$ cat src/rtl/uart_fifo_buffer.sv
// uart_fifo_buffer: synchronous FIFO that sits between the UART shift-register
// datapaths and the bus-interface registers. It provides an occupancy count,
// programmable almost-full/almost-empty flags and sticky overflow/underflow
// error flags.
// Optional feature macro: UART_FIFO_FWFT_EN selects first-word-fall-through
// read data. When the macro is not defined, the read port is registered.
module uart_fifo_buffer #(
  parameter int DATA_WIDTH = 8,
  parameter int ADDR_WIDTH = 4,
  parameter int AF_LEVEL   = 2**ADDR_WIDTH - 2,
  parameter int AE_LEVEL   = 2
) (
  input  logic                  clk,
  input  logic                  reset_n,
  input  logic                  wr,
  input  logic [DATA_WIDTH-1:0] w_data,
  input  logic                  rd,
  output logic [DATA_WIDTH-1:0] r_data,
  output logic                  r_valid,
  output logic                  full,
  output logic                  empty,
  output logic                  almost_full,
  output logic                  almost_empty,
  output logic [ADDR_WIDTH:0]   level,
  output logic                  overflow,
  output logic                  underflow,
  input  logic                  clr_err
);

  localparam int                DEPTH   = 2**ADDR_WIDTH;
  localparam logic [ADDR_WIDTH:0] DEPTH_L = DEPTH[ADDR_WIDTH:0];
  localparam logic [ADDR_WIDTH:0] AF_L    = AF_LEVEL[ADDR_WIDTH:0];
  localparam logic [ADDR_WIDTH:0] AE_L    = AE_LEVEL[ADDR_WIDTH:0];
  localparam logic [ADDR_WIDTH:0] PTR_ONE = {{ADDR_WIDTH{1'b0}}, 1'b1};

  logic [DATA_WIDTH-1:0] mem [DEPTH];

  logic [ADDR_WIDTH:0] wptr_q, wptr_d, rptr_q, rptr_d, level_q, level_d;
  logic                full_q, full_d, empty_q, empty_d;
  logic                af_q, af_d, ae_q, ae_d;
  logic                ovf_q, ovf_d, udf_q, udf_d;
  logic                wr_acc, rd_acc;

  // Accept decisions, pointer advance and status flags computed from the
  // pointers as they will be after this edge, so the flags never lag the pointers.
  always_comb begin
    wr_acc  = wr && !full_q;
    rd_acc  = rd && !empty_q;
    wptr_d  = wr_acc ? wptr_q + PTR_ONE : wptr_q;
    rptr_d  = rd_acc ? rptr_q + PTR_ONE : rptr_q;
    level_d = wptr_d - rptr_d;
    full_d  = (level_d == DEPTH_L);
    empty_d = (level_d == '0);
    af_d    = (level_d >= AF_L);
    ae_d    = (level_d <= AE_L);
  end

  // Sticky error flags. A new error in the same cycle as clr_err keeps the flag set.
  // A read against an empty FIFO that coincides with a write is not counted as an
  // underflow, because the write fills the FIFO on that edge.
  always_comb begin
    ovf_d = clr_err ? 1'b0 : ovf_q;
    udf_d = clr_err ? 1'b0 : udf_q;
    if (wr && full_q) ovf_d = 1'b1;
    if (rd && empty_q && !wr) udf_d = 1'b1;
  end

  // Storage array. It has no reset; only the pointers define which words are valid.
  always_ff @(posedge clk) begin
    if (wr_acc) mem[wptr_q[ADDR_WIDTH-1:0]] <= w_data;
  end

  // Pointer and status register.
  always_ff @(posedge clk or negedge reset_n) begin
    if (!reset_n) begin
      wptr_q  <= '0;
      rptr_q  <= '0;
      level_q <= '0;
      full_q  <= 1'b0;
      empty_q <= 1'b1;
      af_q    <= 1'b0;
      ae_q    <= 1'b1;
      ovf_q   <= 1'b0;
      udf_q   <= 1'b0;
    end else begin
      wptr_q  <= wptr_d;
      rptr_q  <= rptr_d;
      level_q <= level_d;
      full_q  <= full_d;
      empty_q <= empty_d;
      af_q    <= af_d;
      ae_q    <= ae_d;
      ovf_q   <= ovf_d;
      udf_q   <= udf_d;
    end
  end

  assign level        = level_q;
  assign full         = full_q;
  assign empty        = empty_q;
  assign almost_full  = af_q;
  assign almost_empty = ae_q;
  assign overflow     = ovf_q;
  assign underflow    = udf_q;

`ifdef UART_FIFO_FWFT_EN
  // The head word is shown continuously. r_data is forced to zero while the FIFO is empty.
  assign r_data  = empty_q ? '0 : mem[rptr_q[ADDR_WIDTH-1:0]];
  assign r_valid = !empty_q;
`else
  logic [DATA_WIDTH-1:0] r_data_q, r_data_d;
  logic                  r_valid_q, r_valid_d;

  // Registered read port. It loads only on an accepted pop and holds its value otherwise.
  always_comb begin
    r_data_d  = rd_acc ? mem[rptr_q[ADDR_WIDTH-1:0]] : r_data_q;
    r_valid_d = rd_acc;
  end

  // Read data register.
  always_ff @(posedge clk or negedge reset_n) begin
    if (!reset_n) begin
      r_data_q  <= '0;
      r_valid_q <= 1'b0;
    end else begin
      r_data_q  <= r_data_d;
      r_valid_q <= r_valid_d;
    end
  end

  assign r_data  = r_data_q;
  assign r_valid = r_valid_q;
`endif

endmodule

$ cat config.mk
export PLATFORM = ihp-sg13g2
export DESIGN_NAME = uart_fifo_buffer
export DESIGN_NICKNAME = d
export VERILOG_FILES = /design/src/rtl/uart_fifo_buffer.sv
export SDC_FILE = /design/constraint.sdc
export NUM_CORES = 1
export LEC_CHECK = 0
export ABC_AREA = 1
export BUFFER_PORTS_ARGS = -buffer_cell sg13g2_buf_4
export CELL_PAD_IN_SITES_DETAIL_PLACEMENT = 0
export CELL_PAD_IN_SITES_GLOBAL_PLACEMENT = 1
export CORE_ASPECT_RATIO = 2
export CORE_MARGIN = 20
export CORE_UTILIZATION = 50
export CTS_BUF_LIST = sg13g2_buf_4
export DETAILED_ROUTE_END_ITERATION = 8
export PLACE_DENSITY = 0.9
export SLEW_MARGIN = 20
export SYNTH_ARGS = -nofsm -noshare
export SYNTH_HDL_FRONTEND = slang
export SYNTH_SLANG_ARGS = --single-unit
$ cat constraint.sdc
create_clock -name clk -period 1.35 [get_ports clk]
set_input_delay 0.135 -clock clk [delete_from_list [all_inputs] [get_ports clk]]
set_output_delay 0.135 -clock clk [all_outputs]
set_load 0.01 [all_outputs]
==> run_results.csv, run 1 <==
group,metric,value,unit
power_and_ir_drop,power.density,1140,mW/mm^2
run,maxCapViolations,0,
worst_setup_path,crit_chain,"nand2_2 > nor3_2 > nand3_1 > buf_2 > xnor2_1 > xor2_1 > nand3_1 > nand2_2 > nand2_1",
timing,rsz0062_at_grt,"yes",
timing,hold_violations,0,
floorplan,ioPinCount,33,
worst_setup_path,max_stage_delay,0.19,ns
floorplan,rows,60,
placement,post-place-ws,-0.0766,ns
timing,whs,0.0167,ns
timing,fmax,743,MHz
placement,place_area,0.0156,mm^2
yosys,yosys.area.top_type_share,57.3,%
floorplan,tap_cells,0,
clock_network,cts_tree,"built",
outcome,violations,"max-fanout violations",
yosys,ys_ff_latch,158,
worst_hold_path,holdPathStages,3,
route,metal3WireLength,9990,um
worst_hold_path,whs_endpoint,"mem[2][4]",
grt,gr-usage-all-layers,9.06,%
final_layout,nets,1163,
worst_setup_path,r2r-end,"empty",
worst_setup_path,cp.depth,9,
power_and_ir_drop,p_leak,686,nW
yosys,synth_cells,858,
clock_network,cts.reportedPaths.clkPinSlew,0.04,ns
final_layout,drive_gt1_share,13.3,%
timing,drv_fanout,1,
yosys,synthTopCellsByArea,"dfrbpq_1 57%, o21ai_1 12%, nand2_1 10%",
grt,grt_pass1_wl,42400,um
final_layout,final_cell_area,0.0165,mm^2
clock_network,clk_path_buf_depth,3,
timing,setup_viol,0,
yosys,syn_area,0.0135,mm^2
worst_setup_path,path_max_fanout,5,
outcome,status,"finished, violations left",
route,wl_per_cell,24.2,um
worst_hold_path,hp-class,"in2reg",
floorplan,start_util,51.5,%
timing,min_period_over_period,99.8,%
worst_setup_path,worst_setup_path_start_kind,"flop",
worst_setup_path,required,1.62,ns
yosys,synth_top_cell_by_area,"dfrbpq_1",
worst_setup_path,crit_buf_inv,1,
grt,grt_max_degree,17,
clock_network,clk_latency,0.39,ns
route,route.metal4.wl,1620,um
route,num_vias,6591,
yosys,ys_warn_count,1,
timing,drv_slew,0,
yosys,synth-seq-area-share,57.3,%
clock_network,numCtsBuffers,49,
final_layout,fillCellCount,1396,
worst_hold_path,hp-start,"w_data[4]",
timing,worst_slack,0.00335,ns
power_and_ir_drop,total_power,18.8,mW
power_and_ir_drop,max-vdd-ir-drop,0.0141,V
route,antenna_left,0,
placement,io_buffers,32,
route,drtIter0Drc,392,
route,vias_per_cell,5.73,
worst_setup_path,worstSetupPathType,"reg2reg",
grt,first_global_vias,6236,
worst_setup_path,path_delay_family,"simple AND/OR/NAND/NOR gates",
route,drc,0,
floorplan,die_h,272,um
timing,tightest_slew,0.261,ns
placement,routabilityCongestion,0.477,
yosys,synth_common_cells,"187 x nand2_1, 185 x o21ai_1, 158 x dfrbpq_1, 67 x inv_1, 58 x a21oi_1",
timing,slew_headroom,89.6,%
clock_network,cts_max_level,5,
final_layout,antenna_cells,0,
yosys,synth.distinct_cells,27,
route,firstDrtPassIters,5,
clock_network,cts_sinks,158,
floorplan,design.core.area,0.0262,mm^2
worst_setup_path,end_kind,"flop",
route,routed_wl,27800,um
final_layout,syn2layout_area_growth,22.3,%
timing,fin_setup_tns,0,ns
worst_setup_path,arrival,1.61,ns
worst_setup_path,crit_slowest_cell,"dfrbpq_2",
grt,antenna_found_initial,0,
yosys,synth.most_common_cell,"nand2_1",
placement,dp_hpwl,21600,um
yosys,synth.avg_cell_area,15.7,um^2
grt,grt-ovfl-total,0,
clock_network,clockRootBuffer,"buf_4",
worst_setup_path,reg2reg_depth,9,
floorplan,die_area,0.0426,mm^2
timing,layout_min_cycle_time,1.35,ns
floorplan,die_w,156,um
timing,skew,0.0153,ns
yosys,ys.flop_type,"dfrbpq_1",
worst_setup_path,rrSetupSlack,0.003,ns
route,wl_metal2,16200,um
worst_setup_path,rr_startpoint,"empty",
-- sequential cells by signal, indices dropped and copies added, names as in the netlist, 5 cells and up --
register	flops
r_data	8
rptr_q	5
wptr_q	5
level	5
mem	128
-- worst max-delay path by stage --
stage	to	startpoint	slack, ns
after floorplan	full	full	0.12
after global placement	r_data[5]	rptr_q[0]	-0.07
after detailed placement	r_data[5]	rptr_q[0]	-0.08
after CTS	empty	full	0.001
after global routing	full	full	-0.12
final	empty	empty	0.003
-- metrics by stage --
stage               utilization, %  instances
CTS                           62.5       1144
global route                  63.0       1150
detailed placement            59.5       1088
global placement              59.5       1088
floorplan                        -        985
finish                        63.0       1150
-- tightest hold or removal path, stage by stage --
cell and delay (ns):
buf_4 0.06, inv_1 0.10, o21ai_1 0.08
-- area by class of cell --
class	count	area [um^2]	share of cell area (%)
Clock inverter	2	10.9	0.0659
Timing Repair Buffer	175	1780	10.8
Tie cell	128	929	5.62
Multi-Input combinational cell	567	4950	30.0
Sequential cell	158	7750	46.9
Clock buffer	49	711	4.30
Inverter	71	399	2.42
-- per-layer routing --
layer | part of all wire [%] | track usage, % | vias up
Metal5 | 0.043 | 0 | -
Metal4 | 5.8 | 0.225 | 2
Metal3 | 36 | 11.4 | 210
Metal2 | 58 | 26.3 | 2974
Metal1 | - | - | 3405
-- layout by cell type (no fill, tap or decap), types with 30 or more instances in the layout --
master	instances
nand2_1	179
nand3_1	55
buf_1	97
dfrbpq_1	155
nand2b_1	30
inv_1	68
buf_4	91
o21ai_1	185
tiehi	128
a21oi_1	56
-- logic make-up (layout without fill, tap and decap cells) --
kind of cell,count (synthesis),after routing,synth area share (%)
AOI/OAI and AO/OA,253,253,17.2
xor gates and xnor gates,9,9,0.967
buffers and inverters,132,297,6.34
DFF,158,158,57.3
muxes,2,2,0.269
other,1,128,0.0537
and+or+nand+nor,303,303,17.9
-- repair_timing --
item	4_1_cts	5_1_grt
gates resized for setup	3	28
hold buffers	3	0
endpoints found under the hold margin	3	0
pin swaps	2	14
setup endpoints to repair	8	16
gates cloned	0	0
setup buffers	2	6
-- power breakdown --
group	internal (mW)	switching, mW
logic	2.57	3.65
clock network	1.33	1.17
registers	9.33	0.768
No activity file was read; power rests on OpenSTA's default activity.
==> run 2, diff against run 1 <==
--- a/config.mk
+++ b/config.mk
@@ -14,6 +14,7 @@
 export CORE_UTILIZATION = 50
 export CTS_BUF_LIST = sg13g2_buf_4
 export DETAILED_ROUTE_END_ITERATION = 8
+export MAX_ROUTING_LAYER = Metal4
 export PLACE_DENSITY = 0.9
 export SLEW_MARGIN = 20
 export SYNTH_ARGS = -nofsm -noshare
==> run 2 against run 1 <==
Compared with the run above:
- the run still ends with max-fanout violations unresolved
- sequential power hardly changed
- critical endpoint unchanged
- largest cell class unchanged
- wire length hardly changed
- first-iteration DRC count is 15% lower
==> run_results.csv, run 2 (synthesis gave the netlist of run 1 again) <==
group,metric,value,unit
route,routed_wl,27800,um
grt,antenna_found_initial,0,
final_layout,antenna_cells,0,
grt,grt_pass1_wl,42500,um
worst_setup_path,cp.depth,9,
clock_network,clk_path_buf_depth,3,
worst_setup_path,reg2reg_depth,9,
worst_setup_path,worstSetupPathType,"reg2reg",
worst_setup_path,cp-endpoint,"empty",
route,drc,0,
power_and_ir_drop,total_power,18.8,mW
worst_setup_path,required,1.62,ns
floorplan,die_area,0.0426,mm^2
timing,tightest_slew,0.256,ns
grt,gr-usage-all-layers,12.5,%
clock_network,cts.reportedPaths.clkPinSlew,0.04,ns
floorplan,ioPinCount,33,
final_layout,largest_reg_flops,128,
grt,grt.metal2_usage,26.3,%
final_layout,layout_commonest_cell,"o21ai_1",
worst_setup_path,end_kind,"flop",
timing,hold_violations,0,
clock_network,clockRootBuffer,"buf_4",
worst_setup_path,path_delay_family,"simple AND/OR/NAND/NOR gates",
clock_network,cts_max_level,5,
final_layout,drive_gt1_share,13.3,%
worst_setup_path,worst_setup_path_start_kind,"flop",
timing,whs,0.0593,ns
floorplan,tap_cells,0,
run,maxCapViolations,0,
worst_setup_path,rrSetupSlack,0.007,ns
final_layout,nets,1165,
grt,busiest_layer,"Metal2",
route,firstDrtPassIters,4,
clock_network,cts_tree,"built",
timing,drv_slew,0,
worst_setup_path,max_stage_delay,0.20,ns
worst_setup_path,path_max_fanout,5,
power_and_ir_drop,power.density,1140,mW/mm^2
timing,slew_headroom,89.8,%
grt,first_global_vias,6271,
worst_setup_path,critPathLaunch,"empty",
route,wl_per_cell,24.2,um
timing,skew,0.0150,ns
floorplan,design.core.area,0.0262,mm^2
worst_hold_path,hp-class,"in2reg",
placement,dp_hpwl,21600,um
power_and_ir_drop,p_leak,684,nW
worst_setup_path,r2r-end,"empty",
grt,grt_max_degree,17,
floorplan,die_w,156,um
outcome,violations,"max-fanout violations",
route,num_vias,6593,
timing,layout_min_cycle_time,1.34,ns
grt,use_metal3,11.4,%
timing,setup_viol,0,
worst_setup_path,arrival,1.61,ns
grt,metal4_usage,0.225,%
route,antenna_left,0,
worst_setup_path,rr_startpoint,"empty",
final_layout,syn2layout_area_growth,22.7,%
final_layout,final_cell_mix,"185 x o21ai_1, 179 x nand2_1, 155 x dfrbpq_1, 128 x tiehi, 97 x buf_1",
worst_setup_path,crit_buf_inv,1,
power_and_ir_drop,max-vdd-ir-drop,0.0143,V
grt,grt-ovfl-total,0,
route,drtIter0Drc,333,
placement,io_buffers,32,
clock_network,cts_sinks,158,
timing,fmax,745,MHz
clock_network,clk_latency,0.39,ns
timing,drv_fanout,1,
placement,routabilityCongestion,0.586,
timing,rsz0062_at_grt,"yes",
worst_setup_path,crit_slowest_cell,"dfrbpq_2",
floorplan,die_h,272,um
route,vias_per_cell,5.72,
outcome,status,"finished, violations left",
floorplan,start_util,51.5,%
floorplan,rows,60,
clock_network,numCtsBuffers,49,
timing,min_period_over_period,99.5,%
worst_setup_path,crit_chain,"nand2_2 > nor3_2 > nand3_1 > buf_2 > xnor2_1 > xor2_1 > nand3_1 > nand2_2 > nand2_1",
[run 2: power breakdown]
part	internal [mW]	switching [mW]	total [mW]
sequential	9.33	0.774	10.1
clock	1.33	1.16	2.49
combinational	2.59	3.64	6.23
total	13.2	5.58	18.8
[run 2: worst min path at each step]
| stage | startpoint | endpoint | slack, ns | cells after the start |
|---|---|---|---|---|
| floorplan | clr_err | underflow | 0.22 | 1 |
| global placement | mem[0][3] | mem[0][3] | 0.28 | 2 |
| detailed placement | mem[2][6] | mem[2][6] | 0.28 | 2 |
| CTS | w_data[0] | mem[3][0] | 0.01 | 3 |
| global route | w_data[2] | mem[0][2] | 0.04 | 3 |
| finish | w_data[3] | mem[7][3] | 0.06 | 3 |
[run 2: repair_timing]
item | in CTS | in global routing
pin swaps | 2 | 14
gates resized for setup | 3 | 30
endpoints found under the hold margin | 3 | 3
setup buffers | 2 | 6
endpoints found under the setup margin | 8 | 18
hold buffers | 3 | 2
[run 2: through the flow]
step | setup TNS [ns] | instance area, um^2 | std cells | utilization [%] | setup WS, ns
floorplan | 0 | 14400 | 985 | - | 0.123
global placement | -0.110 | 15600 | 1088 | 59.5 | -0.0735
detailed placement | -0.162 | 15600 | 1088 | 59.5 | -0.0766
CTS | 0 | 16400 | 1144 | 62.5 | 0.00140
global route | -0.642 | 16600 | 1152 | 63.2 | -0.118
finish | 0 | 16600 | 1152 | 63.2 | 0.00698
[run 2: cell type report]
cell class,instances,area (um^2)
Clock buffer,49,711
Clock inverter,2,10.9
Fill cell,1392,9670
Inverter,71,399
Multi-Input combinational cell,567,4950
Sequential cell,158,7750
Tie cell,128,929
Timing Repair Buffer,177,1820
[run 2: tightest hold or removal path, stage by stage]
cell and delay (ns):
buf_4 0.06, inv_1 0.13, o21ai_1 0.10
[run 2: per-layer routing]
metal   wire length (um)  up-vias
Metal5                 0        -
Metal4              1550        0
Metal3              9920      227
Metal2             16400     2958
Metal1                 -     3408
